==> src/rtl/jtdd_adpcm_pkg.sv <==
`default_nettype none
// ============================================================================
// Module      : jtdd_adpcm_pkg
// Description : Shared FSM state encoding and channel ids for the ADPCM
//               ROM arbiter.
// Revision    : 1.0 - initial release
// ============================================================================
package jtdd_adpcm_pkg;

    typedef enum logic [3:0] {
        ST_IDLE = 4'b0001,
        ST_ADDR = 4'b0010,
        ST_WAIT = 4'b0100,
        ST_DONE = 4'b1000
    } state_t;

    localparam logic CH0 = 1'b0;
    localparam logic CH1 = 1'b1;

endpackage
`default_nettype wire

==> src/rtl/jtdd_adpcm_arb_if.sv <==
`default_nettype none
// ============================================================================
// Module      : jtdd_adpcm_arb_if
// Description : Channel request/response and ROM slot signals of the arbiter.
// Revision    : 1.0 - initial release
// ============================================================================
interface jtdd_adpcm_arb_if #(
    parameter int AW = 16
);
    logic          ch0_req;
    logic          ch1_req;
    logic [AW-1:0] ch0_addr;
    logic [AW-1:0] ch1_addr;
    logic          ch0_ok;
    logic          ch1_ok;
    logic [7:0]    ch0_data;
    logic [7:0]    ch1_data;
    logic          ch0_fail;
    logic          ch1_fail;
    logic [AW-1:0] rom_addr;
    logic          rom_cs;
    logic [7:0]    rom_data;
    logic          rom_ok;
    logic          busy;

    // Channels and ROM slot side
    modport master (
        output ch0_req, ch1_req, ch0_addr, ch1_addr, rom_data, rom_ok,
        input  ch0_ok, ch1_ok, ch0_data, ch1_data, ch0_fail, ch1_fail,
        input  rom_addr, rom_cs, busy
    );

    // Arbiter side
    modport slave (
        input  ch0_req, ch1_req, ch0_addr, ch1_addr, rom_data, rom_ok,
        output ch0_ok, ch1_ok, ch0_data, ch1_data, ch0_fail, ch1_fail,
        output rom_addr, rom_cs, busy
    );
endinterface
`default_nettype wire

==> src/rtl/jtdd_adpcm_cache.sv <==
`default_nettype none
// ============================================================================
// Module      : jtdd_adpcm_cache
// Description : One-entry last-byte cache for a single ADPCM channel.
//               Compiled only when JTDD_ADPCM_CACHE_EN is defined.
// Revision    : 1.0 - initial release
// ============================================================================
`ifdef JTDD_ADPCM_CACHE_EN
module jtdd_adpcm_cache #(
    parameter int AW = 16
) (
    input  logic          clk,
    input  logic          rst_n,
    input  logic [AW-1:0] addr,
    output logic          hit,
    input  logic          fill,
    input  logic [AW-1:0] fill_addr,
    input  logic [7:0]    fill_data,
    input  logic          inval,
    output logic [7:0]    data
);
    logic          r_valid;
    logic [AW-1:0] r_addr;
    logic [7:0]    r_data;

    always_ff @(posedge clk or negedge rst_n) begin
        if (!rst_n) begin
            r_valid <= 1'b0;
            r_addr  <= '0;
            r_data  <= '0;
        end else if (inval) begin
            r_valid <= 1'b0;
        end else if (fill) begin
            r_valid <= 1'b1;
            r_addr  <= fill_addr;
            r_data  <= fill_data;
        end
    end

    assign hit  = r_valid && (addr == r_addr);
    assign data = r_data;
endmodule
`endif
`default_nettype wire

==> src/rtl/jtdd_adpcm_arb.sv <==
`default_nettype none
// ============================================================================
// Module      : jtdd_adpcm_arb
// Description : Round-robin two-channel ADPCM sample ROM arbiter with per-fetch
//               timeout. Optional per-channel byte cache: JTDD_ADPCM_CACHE_EN.
// Revision    : 1.0 - initial release
// ============================================================================
module jtdd_adpcm_arb
    import jtdd_adpcm_pkg::*;
#(
    parameter int AW = 16,
    parameter int TW = 8
) (
    input  logic            clk,
    input  logic            rst_n,
    jtdd_adpcm_arb_if.slave bus
);
    state_t        r_state;
    logic          r_win;
    logic          r_prio;
    logic          r_cs;
    logic [TW-1:0] r_tmo;
    logic [AW-1:0] r_addr;
    logic [1:0]    r_ok;
    logic [1:0]    r_fail;
    logic [7:0]    r_data0;
    logic [7:0]    r_data1;

    logic          w_pick;
    logic [AW-1:0] w_pick_addr;
    logic          w_win_req;
    logic [TW-1:0] w_tmo_nxt;
    logic          w_tmo_end;
    logic          w_hit;
    logic [7:0]    w_hit_data;

    // r_prio names the channel favoured when both request
    assign w_pick      = (bus.ch0_req & bus.ch1_req) ? r_prio : bus.ch1_req;
    assign w_pick_addr = w_pick ? bus.ch1_addr : bus.ch0_addr;
    assign w_win_req   = r_win ? bus.ch1_req : bus.ch0_req;
    assign w_tmo_nxt   = r_tmo + TW'(1);
    assign w_tmo_end   = &w_tmo_nxt;

`ifdef JTDD_ADPCM_CACHE_EN
    logic       w_fill;
    logic       w_inval;
    logic       w_hit0;
    logic       w_hit1;
    logic [7:0] w_cdata0;
    logic [7:0] w_cdata1;

    assign w_fill  = (r_state == ST_WAIT) && bus.rom_ok;
    assign w_inval = (r_state == ST_WAIT) && !bus.rom_ok && w_tmo_end;

    jtdd_adpcm_cache #(.AW(AW)) u_cache0 (
        .clk       (clk),
        .rst_n     (rst_n),
        .addr      (bus.ch0_addr),
        .hit       (w_hit0),
        .fill      (w_fill & (r_win == CH0)),
        .fill_addr (r_addr),
        .fill_data (bus.rom_data),
        .inval     (w_inval & (r_win == CH0)),
        .data      (w_cdata0)
    );

    jtdd_adpcm_cache #(.AW(AW)) u_cache1 (
        .clk       (clk),
        .rst_n     (rst_n),
        .addr      (bus.ch1_addr),
        .hit       (w_hit1),
        .fill      (w_fill & (r_win == CH1)),
        .fill_addr (r_addr),
        .fill_data (bus.rom_data),
        .inval     (w_inval & (r_win == CH1)),
        .data      (w_cdata1)
    );

    assign w_hit      = w_pick ? w_hit1 : w_hit0;
    assign w_hit_data = w_pick ? w_cdata1 : w_cdata0;
`else
    assign w_hit      = 1'b0;
    assign w_hit_data = 8'h00;
`endif

    always_ff @(posedge clk or negedge rst_n) begin
        if (!rst_n) begin
            r_state <= ST_IDLE;
            r_win   <= CH0;
            r_prio  <= CH0;
            r_cs    <= 1'b0;
            r_tmo   <= '0;
            r_addr  <= '0;
            r_ok    <= 2'b00;
            r_fail  <= 2'b00;
            r_data0 <= 8'h00;
            r_data1 <= 8'h00;
        end else begin
            r_ok <= 2'b00;
            case (r_state)
                ST_IDLE: begin
                    if (bus.ch0_req | bus.ch1_req) begin
                        r_win <= w_pick;
                        // A hit bypasses the ROM and leaves rom_addr untouched
                        if (w_hit) begin
                            r_ok[w_pick] <= 1'b1;
                            if (w_pick == CH1) r_data1 <= w_hit_data;
                            else               r_data0 <= w_hit_data;
                            r_state <= ST_DONE;
                        end else begin
                            r_addr  <= w_pick_addr;
                            r_cs    <= 1'b1;
                            r_state <= ST_ADDR;
                        end
                    end
                end
                ST_ADDR: begin
                    r_tmo   <= '0;
                    r_state <= ST_WAIT;
                end
                ST_WAIT: begin
                    if (bus.rom_ok) begin
                        if (r_win == CH1) r_data1 <= bus.rom_data;
                        else              r_data0 <= bus.rom_data;
                        r_ok[r_win] <= w_win_req;
                        r_cs        <= 1'b0;
                        r_state     <= ST_DONE;
                    end else if (w_tmo_end) begin
                        r_fail[r_win] <= 1'b1;
                        r_ok[r_win]   <= w_win_req;
                        r_cs          <= 1'b0;
                        r_state       <= ST_DONE;
                    end else begin
                        r_tmo <= w_tmo_nxt;
                    end
                end
                ST_DONE: begin
                    r_prio  <= ~r_win;
                    r_state <= ST_IDLE;
                end
                default: begin
                    r_cs    <= 1'b0;
                    r_state <= ST_IDLE;
                end
            endcase
        end
    end

    assign bus.rom_addr = r_addr;
    assign bus.rom_cs   = r_cs;
    assign bus.ch0_ok   = r_ok[0];
    assign bus.ch1_ok   = r_ok[1];
    assign bus.ch0_data = r_data0;
    assign bus.ch1_data = r_data1;
    assign bus.ch0_fail = r_fail[0];
    assign bus.ch1_fail = r_fail[1];
    assign bus.busy     = (r_state != ST_IDLE);
endmodule
`default_nettype wire

==> src/flat_wrapper.sv <==
// flat-port wrapper written by rule: the top's interface ports become plain ports
module jtdd_adpcm_arb_flat import jtdd_adpcm_pkg::*;
#(
    parameter int AW = 16,
    parameter int TW = 8
)
  (clk, rst_n, bus_ch0_req, bus_ch1_req, bus_ch0_addr, bus_ch1_addr, bus_rom_data, bus_rom_ok, bus_ch0_ok, bus_ch1_ok, bus_ch0_data, bus_ch1_data, bus_ch0_fail, bus_ch1_fail, bus_rom_addr, bus_rom_cs, bus_busy);
  jtdd_adpcm_arb_if #(.AW(AW)) bus_i ();
  input  logic clk;
  input  logic rst_n;
  input wire logic [$bits(bus_i.ch0_req)-1:0] bus_ch0_req;
  input wire logic [$bits(bus_i.ch1_req)-1:0] bus_ch1_req;
  input wire logic [$bits(bus_i.ch0_addr)-1:0] bus_ch0_addr;
  input wire logic [$bits(bus_i.ch1_addr)-1:0] bus_ch1_addr;
  input wire logic [$bits(bus_i.rom_data)-1:0] bus_rom_data;
  input wire logic [$bits(bus_i.rom_ok)-1:0] bus_rom_ok;
  output wire logic [$bits(bus_i.ch0_ok)-1:0] bus_ch0_ok;
  output wire logic [$bits(bus_i.ch1_ok)-1:0] bus_ch1_ok;
  output wire logic [$bits(bus_i.ch0_data)-1:0] bus_ch0_data;
  output wire logic [$bits(bus_i.ch1_data)-1:0] bus_ch1_data;
  output wire logic [$bits(bus_i.ch0_fail)-1:0] bus_ch0_fail;
  output wire logic [$bits(bus_i.ch1_fail)-1:0] bus_ch1_fail;
  output wire logic [$bits(bus_i.rom_addr)-1:0] bus_rom_addr;
  output wire logic [$bits(bus_i.rom_cs)-1:0] bus_rom_cs;
  output wire logic [$bits(bus_i.busy)-1:0] bus_busy;
  assign bus_i.ch0_req = bus_ch0_req;
  assign bus_i.ch1_req = bus_ch1_req;
  assign bus_i.ch0_addr = bus_ch0_addr;
  assign bus_i.ch1_addr = bus_ch1_addr;
  assign bus_i.rom_data = bus_rom_data;
  assign bus_i.rom_ok = bus_rom_ok;
  assign bus_ch0_ok = bus_i.ch0_ok;
  assign bus_ch1_ok = bus_i.ch1_ok;
  assign bus_ch0_data = bus_i.ch0_data;
  assign bus_ch1_data = bus_i.ch1_data;
  assign bus_ch0_fail = bus_i.ch0_fail;
  assign bus_ch1_fail = bus_i.ch1_fail;
  assign bus_rom_addr = bus_i.rom_addr;
  assign bus_rom_cs = bus_i.rom_cs;
  assign bus_busy = bus_i.busy;
  jtdd_adpcm_arb #(.AW(AW), .TW(TW)) u_core (.clk(clk), .rst_n(rst_n), .bus(bus_i));
endmodule
==> config.mk <==
export PLATFORM = asap7
export DESIGN_NAME = jtdd_adpcm_arb_flat
export DESIGN_NICKNAME = d
export VERILOG_FILES = /design/src/rtl/jtdd_adpcm_pkg.sv /design/src/rtl/jtdd_adpcm_arb_if.sv /design/src/rtl/jtdd_adpcm_cache.sv /design/src/rtl/jtdd_adpcm_arb.sv /design/src/flat_wrapper.sv
export SDC_FILE = /design/constraint.sdc
export NUM_CORES = 1
export LEC_CHECK = 0
export ABC_CLOCK_PERIOD_IN_PS = 220
export CAP_MARGIN = 0
export CORE_ASPECT_RATIO = 1.75
export CORE_MARGIN = 2.5
export CORE_UTILIZATION = 30
export CORNER = BC
export DETAILED_ROUTE_END_ITERATION = 8
export DONT_BUFFER_PORTS = 1
export GPL_ROUTABILITY_DRIVEN = 1
export PLACE_DENSITY = 0.5
export SKIP_LAST_GASP = 1
export SLEW_MARGIN = 30
export SYNTH_ARGS = -nofsm -noshare
export SYNTH_HDL_FRONTEND = slang
export SYNTH_SLANG_ARGS = --single-unit
==> constraint.sdc <==
# times in ps, capacitances in fF
create_clock -name clk -period 220 [get_ports clk]
set_input_delay 44 -clock clk [delete_from_list [all_inputs] [get_ports clk]]
set_output_delay 44 -clock clk [all_outputs]
set_load 3 [all_outputs]
==> asap7_excerpts/config.mk <==
# From asap7/config.mk (excerpt)
# A value set with ?= is a default, which the design's own settings replace.
export DONT_USE_CELLS          = *x1p*_ASAP7* *xp*_ASAP7*
export DONT_USE_CELLS          += SDF* ICG*
export IO_PLACER_H             ?= M4
export IO_PLACER_V             ?= M5
export MIN_ROUTING_LAYER       ?= M2
export MIN_CLK_ROUTING_LAYER   ?= M4
export MAX_ROUTING_LAYER       ?= M7
==> asap7_excerpts/tech.lef <==
# From asap7/lef/asap7_tech_1x_201209.lef (excerpt)
LAYER M2
  TYPE ROUTING ;
  DIRECTION HORIZONTAL ;
  WIDTH 0.018 ;
  PITCH 0.045 0.036 ;
END M2
LAYER M3
  TYPE ROUTING ;
  DIRECTION VERTICAL ;
  PITCH 0.036 ;
  WIDTH 0.018 ;
END M3
LAYER M4
  TYPE ROUTING ;
  DIRECTION HORIZONTAL ;
  PITCH 0.048 ;
  WIDTH 0.024 ;
END M4
LAYER M5
  TYPE ROUTING ;
  DIRECTION VERTICAL ;
  PITCH 0.048 ;
  WIDTH 0.024 ;
END M5
LAYER M6
  TYPE ROUTING ;
  DIRECTION HORIZONTAL ;
  PITCH 0.064 ;
  WIDTH 0.032 ;
END M6
LAYER M7
  TYPE ROUTING ;
  DIRECTION VERTICAL ;
  PITCH 0.064 ;
  WIDTH 0.032 ;
  TYPE ROUTING ;
  DIRECTION VERTICAL ;
END M7
# From asap7/lef/asap7sc7p5t_28_R_1x_220121a.lef (excerpt)
SITE asap7sc7p5t
  CLASS CORE ;
  SIZE 0.054 BY 0.270 ;
END asap7sc7p5t
==> asap7_excerpts/setRC.tcl <==
# From asap7/setRC.tcl (excerpt)
# Resistance in kohm and capacitance in fF, per um of wire. Final timing uses extracted values instead.
set_layer_rc -layer M2 -resistance 4.62311E-02 -capacitance 1.84542E-01
set_layer_rc -layer M3 -resistance 3.63251E-02 -capacitance 1.53955E-01
set_layer_rc -layer M4 -resistance 2.03083E-02 -capacitance 1.89434E-01
set_layer_rc -layer M5 -resistance 1.93005E-02 -capacitance 1.71593E-01
set_layer_rc -layer M6 -resistance 1.18619E-02 -capacitance 1.76146E-01
set_layer_rc -layer M7 -resistance 1.25311E-02 -capacitance 1.47030E-01
set_wire_rc -signal -resistance 3.23151E-02 -capacitance 1.73323E-01
set_wire_rc -clock -resistance 5.13971E-02 -capacitance 1.44549E-01
==> asap7_excerpts/cells.lib <==
/* Excerpt of the cell library that the flow read, with its values unchanged. It holds, for a
   selection of cell families, the type with the most instances after synthesis of run 1. Some cells
   of the worst setup path after layout of run 1 are included. Some of that path's arcs have their
   delay table, in full. Further tables are examples, with their first few index points only. Units
   and nominal conditions, the same in each file, are given once. Everything else is left out. */
/* asap7/lib/NLDM/asap7sc7p5t_INVBUF_RVT_FF_nldm_220122.lib.gz */
library (asap7sc7p5t_INVBUF_RVT_FF_nldm_211120) {
  delay_model : table_lookup;
  capacitive_load_unit (1,ff);
  leakage_power_unit : "1pW";
  time_unit : "1ps";
  voltage_unit : "1V";
  nom_temperature : 0;
  nom_voltage : 0.77;
  operating_conditions (PVT_0P77V_0C) {
    process : 1;
    temperature : 0;
    voltage : 0.77;
  }
  lu_table_template (delay_template_7x7_x1) {
    variable_1 : input_net_transition;
    variable_2 : total_output_net_capacitance;
  }
  cell (INVx1_ASAP7_75t_R) {
    area : 0.04374;
    leakage_power () {
      value : 32.6162;
    }
    pin (Y) {
      direction : output;
      function : "!A";
      timing () {
        related_pin : "A";
        timing_sense : negative_unate;
        timing_type : combinational;
        cell_rise (delay_template_7x7_x1) {
          index_1 ("5, 10, 20, 40, 80, 160, 320");
          index_2 ("0.72, 1.44, 2.88, 5.76, 11.52, 23.04, 46.08");
          values ( \
            "5.14806, 7.10554, 10.9386, 18.4988, 33.611, 63.8098, 124.057", \
            "6.61307, 8.77241, 12.5882, 20.1878, 35.2695, 65.3812, 125.717", \
            "8.68634, 11.5546, 16.0743, 23.6779, 38.7117, 68.7532, 129.057", \
            "11.5826, 15.3862, 21.4407, 30.6086, 45.8807, 76.0423, 136.01", \
            "15.5679, 20.7902, 28.861, 41.2033, 59.6935, 89.9615, 149.886", \
            "21.3729, 28.3053, 39.0587, 55.8996, 80.5968, 117.616, 178.899", \
            "30.1036, 39.2435, 53.6985, 75.924, 109.691, 159.007, 233.942" \
          );
        }
      }
    }
    pin (A) {
      direction : input;
      capacitance : 0.683716;
      rise_capacitance : 0.683678;
      fall_capacitance : 0.683716;
    }
  }
}
/* asap7/lib/NLDM/asap7sc7p5t_OA_RVT_FF_nldm_211120.lib.gz */
library (asap7sc7p5t_OA_RVT_FF_nldm_211120) {
  cell (OA21x2_ASAP7_75t_R) {
    area : 0.10206;
    leakage_power () {
      value : 118.393;
    }
    pin (Y) {
      direction : output;
      function : "(A1 * B) + (A2 * B)";
    }
    pin (A1) {
      direction : input;
      capacitance : 0.618357;
      rise_capacitance : 0.61012;
      fall_capacitance : 0.618357;
    }
    pin (A2) {
      direction : input;
      capacitance : 0.64849;
      rise_capacitance : 0.64849;
      fall_capacitance : 0.648421;
    }
    pin (B) {
      direction : input;
      capacitance : 0.636321;
      rise_capacitance : 0.636321;
      fall_capacitance : 0.629252;
    }
  }
}
/* asap7/lib/NLDM/asap7sc7p5t_SIMPLE_RVT_FF_nldm_211120.lib.gz */
library (asap7sc7p5t_SIMPLE_RVT_FF_nldm_250407) {
  lu_table_template (delay_template_7x7) {
    variable_1 : input_net_transition;
    variable_2 : total_output_net_capacitance;
  }
  cell (AND2x2_ASAP7_75t_R) {
    area : 0.08748;
    cell_leakage_power : 91.3895;
    leakage_power () {
      value : 91.3895;
    }
    pin (Y) {
      direction : output;
      function : "(A * B)";
    }
    pin (A) {
      direction : input;
      capacitance : 0.565527;
      rise_capacitance : 0.565527;
      fall_capacitance : 0.554236;
    }
    pin (B) {
      direction : input;
      capacitance : 0.577011;
      rise_capacitance : 0.576139;
      fall_capacitance : 0.577011;
    }
  }
  cell (AND3x1_ASAP7_75t_R) {
    area : 0.08748;
    pin (Y) {
      direction : output;
      function : "(A * B * C)";
      timing () {
        related_pin : "A";
        timing_sense : positive_unate;
        timing_type : combinational;
        cell_rise (delay_template_7x7) {
          index_1 ("5, 10, 20, 40, 80, 160, 320");
          index_2 ("0.72, 1.44, 2.88, 5.76, 11.52, 23.04, 46.08");
          values ( \
            "16.0344, 18.6404, 23.0903, 31.0843, 46.3355, 76.5464, 136.823", \
            "17.3127, 19.9042, 24.3472, 32.3537, 47.6155, 77.8285, 138.107", \
            "19.8466, 22.4517, 26.9087, 34.9106, 50.1874, 80.3965, 140.697", \
            "23.2598, 25.891, 30.4629, 38.6268, 53.9673, 84.1819, 144.492", \
            "28.0943, 30.7526, 35.2763, 43.4149, 58.9087, 89.3045, 149.595", \
            "34.8629, 37.6854, 42.2992, 50.426, 65.7889, 96.2693, 156.899", \
            "44.3464, 47.5245, 52.4611, 60.7998, 76.2058, 106.644, 167.15" \
          );
        }
      }
    }
    pin (A) {
      direction : input;
      capacitance : 0.653322;
      rise_capacitance : 0.652422;
      fall_capacitance : 0.653322;
    }
    pin (B) {
      direction : input;
      capacitance : 0.612447;
      rise_capacitance : 0.612447;
      fall_capacitance : 0.601276;
    }
    pin (C) {
      direction : input;
      capacitance : 0.645417;
      rise_capacitance : 0.645417;
      fall_capacitance : 0.633478;
    }
  }
  cell (NAND2x1_ASAP7_75t_R) {
    area : 0.08748;
    cell_leakage_power : 73.0228;
    leakage_power () {
      value : 73.0228;
    }
    pin (Y) {
      direction : output;
      function : "(!A) + (!B)";
    }
    pin (A) {
      direction : input;
      capacitance : 1.07898;
      rise_capacitance : 1.07898;
      fall_capacitance : 1.04531;
    }
    pin (B) {
      direction : input;
      capacitance : 1.08055;
      rise_capacitance : 1.07894;
      fall_capacitance : 1.08055;
    }
  }
}
/* asap7/lib/NLDM/asap7sc7p5t_SEQ_RVT_FF_nldm_220123.lib */
library (asap7sc7p5t_SEQ_RVT_FF_nldm_220123) {
  lu_table_template (delay_template_7x7) {
    variable_1 : input_net_transition;
    variable_2 : total_output_net_capacitance;
  }
  power_lut_template (passive_power_template_7x1) {
    variable_1 : input_transition_time;
  }
  cell (DFFASRHQNx1_ASAP7_75t_R) {
    area : 0.37908;
    leakage_power () {
      value : 190.671;
    }
    pin (QN) {
      direction : output;
      function : "IQN";
      timing () {
        related_pin : "CLK";
        timing_sense : non_unate;
        timing_type : rising_edge;
        cell_fall (delay_template_7x7) {
          index_1 ("5, 10, 20, 40, 80, 160, 320");
          index_2 ("0.72, 1.44, 2.88, 5.76, 11.52, 23.04, 46.08");
          values ( \
            "36.5224, 40.4407, 46.7566, 56.3899, 71.9257, 99.6584, 153.253", \
            "38.0546, 41.9779, 48.2945, 57.9249, 73.4601, 101.169, 154.744", \
            "40.8568, 44.7739, 51.0991, 60.73, 76.2625, 103.966, 157.508", \
            "45.0069, 48.9207, 55.2367, 64.8754, 80.4174, 108.155, 161.747", \
            "50.5199, 54.4289, 60.7485, 70.3828, 85.9414, 113.695, 167.257", \
            "57.7569, 61.6462, 67.9493, 77.5765, 93.1119, 120.851, 174.49", \
            "66.8251, 70.6945, 76.9778, 86.5942, 102.135, 129.85, 183.41" \
          );
        }
      }
    }
    pin (CLK) {
      direction : input;
      capacitance : 0.503152;
      rise_capacitance : 0.503152;
      fall_capacitance : 0.502958;
      internal_power () {
        when : "(!D * !RESETN * !SETN * !QN)";
        rise_power (passive_power_template_7x1) {
          index_1 ("5, 10, 20");
          values ( \
            "0.3345, 0.32966, 0.324972" \
          );
        }
      }
    }
    pin (D) {
      direction : input;
      capacitance : 0.623429;
      rise_capacitance : 0.623429;
      fall_capacitance : 0.620511;
    }
    pin (RESETN) {
      direction : input;
      capacitance : 0.802909;
      rise_capacitance : 0.802909;
      fall_capacitance : 0.800303;
    }
    pin (SETN) {
      direction : input;
      capacitance : 1.16446;
      rise_capacitance : 1.16211;
      fall_capacitance : 1.16446;
    }
    ff (IQN,IQNN) {
      clear : "!SETN";
      clocked_on : "CLK";
      next_state : "!D";
      preset : "!RESETN";
    }
  }
}
# --- After elaboration in Yosys (flattened, before gate mapping) ---
# Index checks and enable logic that the tools add are counted.
totals:
  input_bits: 45
  wordCells: 59
  out_inout_bits: 38
  regBits: 51
op_classes:
  n_reduce_logical: 11
  order_cmp: 2
  n_bitwise: 7
  addsub: 1
  eq_ne: 9
  muxes: 19
op_table:
  columns: ["cell", "n"]
  rows:
  - ["16-bit two-way mux", 1]
  - ["8-bit two-way mux", 2]
  - ["8-bit one-hot mux with 2 select lines", 1]
  - ["4-bit two-way mux", 3]
  - ["4-bit one-hot mux with 3 select lines", 1]
  - ["3-bit AND reduction", 4]
  - ["10-bit AND reduction", 1]
  - ["8-bit by 1-bit adder with 8-bit output, second input constant", 1]
  - ["8-bit AND reduction", 1]
  - ["1-bit two-way mux", 6]
  - ["2-bit two-way mux", 3]
  - ["4-bit by 1-bit == test with 1-bit output, second input constant", 1]
  - ["4-bit by 2-bit == test with 1-bit output, second input constant", 1]
  - ["4-bit by 3-bit == test with 1-bit output, second input constant", 1]
  - ["4-bit == test, second input constant", 1]
  - ["2-bit inequality test, second input constant", 2]
  - ["4-bit by 1-bit inequality test with 1-bit output, second input constant", 1]
  - ["2-bit AND reduction", 2]
  - ["3-bit by 2-bit inequality test with 1-bit output, second input constant", 1]
  - ["1-bit NOT", 3]
  - ["1-bit one-hot mux with 3 select lines", 1]
  - ["2-bit bitwise AND", 1]
  - ["1-bit by 2-bit < comparator with 1-bit output, second input constant", 1]
  - ["2-bit by 1-bit inequality test with 1-bit output, second input constant", 1]
  - ["8 further kinds", 8]

# --- Logic depth before layout (Yosys ltp) ---
# Gate-level depths: netlist of run 1.
depth:
  ltp_word: 8
  depth_mapped: 7

# --- Worst setup path before layout of run 1 ---
# OpenSTA, ideal clock, no wires.
synth_timing:
  path_kind: "reg-to-reg"
  startpoint: "reg u_core.r_state[3]"
  endpoint: "reg u_core.r_addr[1], in the netlist u_core.bus.rom_addr[1]"
  required_ps: 205.3
  n_path_buf: 2
  synth_period_minus_slack_ps: 180.8
  path_slack_ps: 39.2
  path_stages_with_launch: 7
  arrival_time_ps: 166.1
  path_cell_list: "DFFASRHQNx1 INVx1 OR5x1 BUFx6f BUFx12f NAND2x1 OA31x2"
synth_between:
  elab_chain_cells: 2
synth_rtl:
  columns: ["item", "line", "source"]
  rows:
  - ["start, declared", "jtdd_adpcm_arb.sv:18", "state_t r_state;"]
  - ["start signal, assigned", "jtdd_adpcm_arb.sv:88", "r_state <= ST_IDLE;"]
  - ["start signal, assigned", "jtdd_adpcm_arb.sv:109", "r_state <= ST_DONE;"]
  - ["start signal, assigned", "jtdd_adpcm_arb.sv:113", "r_state <= ST_ADDR;"]
  - ["4-bit by 1-bit == test with 1-bit output", "jtdd_adpcm_arb.sv:100", "case (r_state)"]
  - ["2-bit AND reduction (no line)", null, null]
  - ["end signal, assigned", "jtdd_adpcm_arb.sv:111", "r_addr <= w_pick_addr;"]
  - ["end, declared", "jtdd_adpcm_arb.sv:23", "logic [AW-1:0] r_addr;"]
# Every way passes these cells.
# A chain may end at the register's enable or synchronous reset.

# --- Worst setup path in the final report of run 1 ---
layout_timing:
  startpoint: "reg u_core.r_state[0]"
  endpoint: "out bus_busy"
layout_between:
  elab_chain_cells: 1
layout_rtl:
  columns: ["item", "line", "source"]
  rows:
  - ["4-bit by 1-bit inequality test with 1-bit output", "jtdd_adpcm_arb.sv:157", "assign bus.busy = (r_state != ST_IDLE);"]
  - ["end, declared", "flat_wrapper.sv:25", "output wire logic [$bits(bus_i.busy)-1:0] bus_busy;"]
# Every way passes these cells.

# --- Use of the excerpt's cells after synthesis of run 1 ---
synth_cells_by_type:
  columns: ["cell", "n", "area_um2"]
  rows:
  - ["INVx1", 55, 2.406]
  - ["DFFASRHQNx1", 51, 19.333]
  - ["AND2x2", 36, 3.149]
  - ["NAND2x1", 35, 3.062]
  - ["OA21x2", 18, 1.837]
  - ["AND3x1", 6, 0.525]
  - ["other types (27)", 85, 11.577]
  - ["all cells", 286, 41.888]

# --- Worst setup path after layout of run 1, arc by arc ---
# Loads are pin plus wire capacitance. Wire resistance can move a delay away from a plain table lookup.
layout_path_start:
  path_kind: "reg-to-output"
  launch_clk_at_ps: 43.4
layout_arcs:
  columns: ["cell", "arc", "edges", "wire_delay_in_ps", "input_slew_ps", "fanout", "load_cap_fF", "cell_delay_ps"]
  rows:
  - ["DFFASRHQNx1", "CLK to QN", "rise to fall", 0.0, 20.8, 6, 5.58, 60.0]
  - ["INVx1", "A to Y", "fall to rise", 0.2, 41.0, 2, 1.41, 15.3]
  - ["AND3x1", "A to Y", "rise to rise", 0.1, 18.5, 3, 2.22, 24.4]
  - ["NAND2x1", "B to Y", "rise to fall", 0.2, 18.7, 1, 3.50, 14.6]
layout_path_end:
  arrival_time_ps: 158.6
  required_ps: 176.0
  path_slack_ps: 17.4

==> metrics.md, run 1 <==
| Metric | Value |
|---|---|
| Clk buf depth | `2` |
| GR Util M3 | `under 10%` |
| Max_cap viols | `0` |
| Critical Path RT | `approximately 180 ps` |
| Hold Crit Class | `input pin to flop` |
| Largest cells by area after synthesis | `DFFASRHQNx1 46%, OA31x2 8.9%, AND2x2 7.5%, NAND2x1 7.3%, INVx1 5.7%` |
| Worst Setup Path Type | `flop to output pin` |
| Max Slew Vio Count | `0` |
| Largest net degree at the start of global routing | `52` |
| CTS sink cnt | `just over 50` |
| Max FO, Critical Path | `6` |
| Post-Route Setup TNS | `0 ps` |
| First-pass GRT wire length | `approximately 1500 um` |
| Grt peak-use layer | `M3` |
| CTS Buf Count | `5` |
| Mapped Avg Cell Area | `between 0.1 and 0.15 um2` |
| Gr usage total | `4.264%` |
| Post-Synthesis Cells | `roughly 290` |
| Antenna Nets Post-Route | `0` |
| P&R area growth vs syn | `14.59%` |
| Die Footprint | `about 290 um2` |
| Netlist Area Pre-Place | `around 42 um2` |
| Remaining Overflow, GRT | `0` |
| Hold Fails Final Rpt | `0` |
| Setup Fix Bufs, Post-CTS | `0` |
| Vias in the first global route | `between 2000 and 3000` |
| Maximum VDD drop | `roughly 6.4 mV` |
| Final setup fails | `0` |
| M4 Usage GRT | `under 10%` |
| Crit end category | `output pin` |
| Layout Nets | `between 300 and 400` |
| Vias per std cell | `5.688` |
| Finished Core Util | `35.22%` |
| Power Total | `approximately 0.0016 W` |
| Clock transition at path regs | `about 24 ps` |
| CTS tree | `done` |
| Commonest cells after routing, fill and taps aside | `55 x INVx1, 51 x DFFASRHQNx1, 51 x TIEHIx1` |
| Via count | `2639` |
| Number of remaining DRC errors | `0` |
| ANT cells | `0` |
| Post-synth top area share | `a little under half` |
| Crit path time final | `approximately 200 ps` |
| Worst slew margin | `42.67%` |
| Max Freq | `between 4000 and 5000 MHz` |
| Clock skew | `between 3 and 4 ps` |
| WL final | `a little over 1000 um` |
| M2 usage | `7.767%` |
| Worst skew pair latency | `approximately 44 ps` |
| H-tree depth | `2` |
| Core ar. | `136.3 um2` |
| WL/cell | `about 2.2 um` |
| Share of cells above drive strength 1 | `between 30 and 40%` |
| Synth cell types | `33` |
| Top cell type by total area after synthesis | `DFFASRHQNx1` |
| Unrepaired setup endpoints after global routing | `no` |
| Post-synthesis sequential area ratio | `46.15%` |
| Die H | `approximately 21 um` |
| Clock root buffer | `BUFx4` |
| Outcome | `finished clean` |
| Post-DP HPWL | `792.6 um` |
| 1st-iter DRT viols | `52` |
| YS warnings | `1` |
| Num ports | `83` |
| Leading cell type in the layout, fill and taps excluded | `INVx1` |
| Gpl congestion | `around 0.53` |
| Tcrit/Tclk final | `92.09%` |
| Die Wd | `roughly 14 um` |
| Actual slew at the worst max-slew pin | `~180 ps` |
| Critical Path AT | `approximately 160 ps` |
| IO buf count | `0` |
| Pre-Repair DR Iteration Count | `3` |
| Startpoint type of the worst setup path | `flop` |
| Initial core utilization | `a little under a third` |
| Final instance area | `48.00 um2` |
| Power Dens Cells | `34220 mW/mm2` |
| Row cnt | `57` |
| Area after DPL | `approximately 46 um2` |
| Flops & latches, synth | `about 50` |
| P_leak | `21.83 nW` |
## power breakdown
group	switching, W	internal [W]
clock network	0.000115	0.0000943
registers	0.000119	0.000530
logic	0.000424	0.000360
total	0.000658	0.000984
## layer usage
layer	up-vias	wire length, um	part of all wire [%]
M1	992	-	-
M2	1466	337	33
M3	124	481	47
M4	57	82	8.1
M5	0	115	11
M6	0	0	0
M7	-	0	0
## cell usage after synthesis, drive strengths merged
library cell and instances:
AO21 12, DFFASRHQN 51, NOR2 3, AND4 3
AND2 36, AOI21 2, TIEHI 1, AO221 2
BUF 14, NAND2 36, INV 56, OR2 3
OA211 1, OR4 4, AO211 1, AOI211 1
OAI22 1, AND3 6, XOR2 1, AO22 3
AND5 3, OR3 5, OA21 18, OA31 17
NOR3 1, XNOR2 1, AO32 1, OR5 3
## per-stage QoR
stage               hold WS, ps  cells  setup slack (ps)
floorplan                 18.21    336             39.21
global placement          31.34    445             32.09
detailed placement        29.86    445             30.35
CTS                       7.132    464             14.43
global route              4.694    464             10.15
finish                    6.700    464             17.40
## path summary, 6_finish.rpt
kind	startpoint	to	slack, ps	depth (start not counted)
min in group asynchronous	rst_n	u_core.bus.ch1_data[2]$_DFFE_PN0P_	27	1
max in group asynchronous	rst_n	u_core.r_state[0]$_DFFE_PN1P_	118	1
hold / removal	bus_ch0_req	u_core.r_ok[0]$_DFF_PN0_	7	2
hold reg to reg	u_core.r_tmo[6]$_DFFE_PN0P_	u_core.r_tmo[6]$_DFFE_PN0P_	48	1
setup reg to reg	u_core.r_state[1]$_DFFE_PN0P_	u_core.bus.ch1_data[1]$_DFFE_PN0P_	24	6
setup / recovery	u_core.r_state[0]$_DFFE_PN1P_	bus_busy	17	3
## registers in the layout, summed over array words and instances, names as in the netlist
register	cells
u_core.r_state	4
u_core.r_fail	2
u_core.r_prio	1
u_core.bus.rom_cs	1
u_core.bus.ch1_data	8
u_core.r_ok	2
u_core.bus.rom_addr	16
u_core.r_win	1
u_core.bus.ch0_data	8
u_core.r_tmo	8
## cells by family after synthesis
| group | Yosys count | share of synthesized area (%) |
|---|---|---|
| simple gates | 103 | 22.49 |
| buf+inv | 70 | 10.62 |
| compound gates | 59 | 19.84 |
| flops | 51 | 46.15 |
| xor+xnor | 2 | 0.8006 |
| other cells | 1 | 0.1044 |
## worst max-delay path, cell delays in order (launching register included)
cell and delay (ps):
DFFASRHQNx1 60, INVx1 15, AND3x1 24, NAND2x1 15
## cell type report
class | count | area, um2
Multi-Input combinational cell | 164 | 18.06
Sequential cell | 51 | 19.33
Timing Repair Buffer | 20 | 1.648
Tap cell | 114 | 3.324
Fill cell | 690 | 88.30
Clock buffer | 7 | 0.8165
Clock inverter | 1 | 0.08748
Inverter | 56 | 2.493
Tie cell | 51 | 2.231
## timing repair
action / CTS / global route
gates resized for setup: 0 / 0
endpoints found under the setup margin: 0 / 0
hold buffers: 11 / 0
endpoints found under the hold margin: 69 / 0
(Power assumes the default switching activity.)
==> inputs of run 2 (changes only) <==
CORE_UTILIZATION = 35   (was 30)
PLACE_DENSITY = 0.55   (was 0.5)
==> run 2 against run 1 <==
Critical path depth stayed put. First-iteration DRC count is 19% lower. Sequential share of layout area is 0.32 points higher. Largest cell class unchanged. Largest power group unchanged.
==> metrics.md, run 2 (synthesized netlist as in run 1, its figures left out) <==
| Metric | Value |
|---|---|
| Worst skew pair latency | `45 ps (about the same)` |
| Cts repair resizes | `0 (unchanged)` |
| P_leak | `21.65 nW (-0.83%)` |
| Hold Fails Final Rpt | `0 (unchanged)` |
| Die Wd | `13.27 um (-4.8%)` |
| WL final | `962 um (-5.3%)` |
| Dpl ws | `25.77 ps (-4.572 ps)` |
| Unrepaired setup endpoints after global routing | `no` |
| Max FO, Critical Path | `6 (unchanged)` |
| Via count | `2629 (-0.38%)` |
| Clk buf depth | `2 (unchanged)` |
| Clock skew | `3.743 ps (+0.6244 ps)` |
| Gpl congestion | `0.5217 (-0.78%)` |
| Worst Setup Path Type | `flop to output pin` |
| CTS sink cnt | `51 (unchanged)` |
| Die H | `19.47 um (-5.6%)` |
| Gr usage total | `4.455% (+0.19 points)` |
| Post-DP HPWL | `739.6 um (-6.7%)` |
| Core ar. | `115.2 um2 (-15%)` |
| Final setup fails | `0 (unchanged)` |
| Remaining Overflow, GRT | `0 (unchanged)` |
| M3 WL | `437 um (-9.1%)` |
| Tcrit/Tclk final | `93.38% (+1.3 points)` |
| Leading cell type in the layout, fill and taps excluded | `INVx1` |
| Hold Crit Class | `input pin to flop` |
| Critical Path RT | `176 ps (about the same)` |
| Row cnt | `52 (-8.8%)` |
| 1st-iter DRT viols | `42 (-19%)` |
| CTS Buf Count | `5 (unchanged)` |
| Vias per std cell | `5.791 (+1.8%)` |
| Outcome | `finished clean` |
| M4 WL | `108 um (+32%)` |
| CP Cell Sequence | `INVx1 > AND3x1 > NAND2x1` |
| Num ports | `83 (unchanged)` |
| PnR worst setup slack | `14.55 ps (-2.845 ps)` |
| First-pass GRT wire length | `1446 um (-5.9%)` |
| Largest net degree at the start of global routing | `52 (unchanged)` |
| Startpoint type of the worst setup path | `flop` |
| ANT cells | `0 (unchanged)` |
| Pre-Repair DR Iteration Count | `3 (unchanged)` |
| Power Dens Cells | `34150 mW/mm2 (-0.21%)` |
| Die Footprint | `258.4 um2 (-10%)` |
| Max_cap viols | `0 (unchanged)` |
| Worst Path Buf+Inv | `1 (unchanged)` |
| Commonest cells after routing, fill and taps aside | `55 x INVx1, 51 x DFFASRHQNx1, 51 x TIEHIx1` |
| Max Freq | `4867 MHz (-1.4%)` |
| Family with the most delay on the worst path | `flip-flops` |
| H-tree depth | `2 (unchanged)` |
| Clock transition at path regs | `22 ps (-2 ps)` |
| Actual slew at the worst max-slew pin | `171.5 ps (-11.95 ps)` |
| Post-Route Setup TNS | `0 ps (unchanged)` |
| Antenna Nets Post-Route | `0 (unchanged)` |
| Number of remaining DRC errors | `0 (unchanged)` |
| Maximum VDD drop | `6.812 mV (+6.8%)` |
| P&R area growth vs syn | `13.68%` |
| Slowest-stage cell, CP | `DFFASRHQNx1` |
| Worst slew margin | `46.41% (+3.7 points)` |
| WL/cell | `2.119 um (-3.2%)` |
| Vias in the first global route | `2510 (-4.1%)` |
| Max reg flops | `16 (unchanged)` |
| Initial core utilization | `36.35% (+5.6 points)` |
| CP max stage delay | `60 ps (about the same)` |
| Clock root buffer | `BUFx4` |
| Critical Path AT | `161 ps (+3 ps)` |
| Share of cells above drive strength 1 | `30.57% (unchanged)` |
| Crit end category | `output pin` |
| DRT M2 WL | `323 um (-4.2%)` |
| Layout Nets | `394 (unchanged)` |
| Crit path time final | `205.4 ps (+2.845 ps)` |
| IO buf count | `0 (unchanged)` |
| CTS tree | `done` |
| Max Slew Vio Count | `0 (unchanged)` |
==> run 2: worst reg2reg max path, stage delays in order, from the launching register on <==
cell	delay, ps
DFFASRHQNx1	66
INVx1	10
OR5x1	32
BUFx3	34
NAND2x1	19
OA31x2	22
==> run 2: final timing paths <==
check | startpoint | slack, ps | end | cells past startpoint
max | u_core.r_state[0]$_DFFE_PN1P_ | 15 | bus_busy | 3
min | bus_ch0_req | 7 | u_core.r_ok[0]$_DFF_PN0_ | 2
max reg2reg | u_core.r_state[1]$_DFFE_PN0P_ | 23 | u_core.bus.rom_addr[11]$_DFFE_PN0P_ | 5
min reg2reg | u_core.r_tmo[6]$_DFFE_PN0P_ | 47 | u_core.r_tmo[6]$_DFFE_PN0P_ | 1
max in group asynchronous | rst_n | 127 | u_core.r_state[0]$_DFFE_PN1P_ | 1
min in group asynchronous | rst_n | 28 | u_core.bus.rom_addr[14]$_DFFE_PN0P_ | 1
==> run 2: power breakdown <==
group	internal, W	total [W]	switching [W]
Clock	0.0000942	0.000208	0.000114
Sequential	0.000531	0.000654	0.000124
Combinational	0.000349	0.000763	0.000414
==> run 2: metrics by stage <==
step | hold slack [ps] | util (%) | std cells | power (W) | area [um2]
5_1_grt | 4.838 | 41.32 | 454 | 0.001696 | 47.62
6_report | 7.042 | 41.32 | 454 | 0.001626 | 47.62
3_5_place_dp | 36.07 | 39.71 | 433 | 0.001428 | 45.77
2_1_floorplan | 18.21 | - | 336 | 0.001414 | 44.08
3_3_place_gp | 35.30 | 39.71 | 433 | 0.001421 | 45.77
4_1_cts | 0.06567 | 41.07 | 450 | 0.001648 | 47.33
==> run 2: per-layer routing <==
metal  track usage (%)  part of all wire (%)
M5               2.968                   9.8
M4               2.749                    11
M3               8.198                    45
M2               8.143                    34
M6                   0                     0
M7                   0                     0
==> run 2: layout make-up <==
class	instances	area, um2
fill	580	67.62
sequential	51	19.33
multi-input combinational	164	18.06
tap	104	3.033
inverter	56	2.493
tie	51	2.231
timing repair buffer	20	1.560
clock buffer	7	0.8165
clock inverter	1	0.08748
==> run 2: what timing repair did <==
item	4_1_cts	5_1_grt
setup buffers	0	0
endpoints found under the hold margin	63	6
hold buffers	9	4
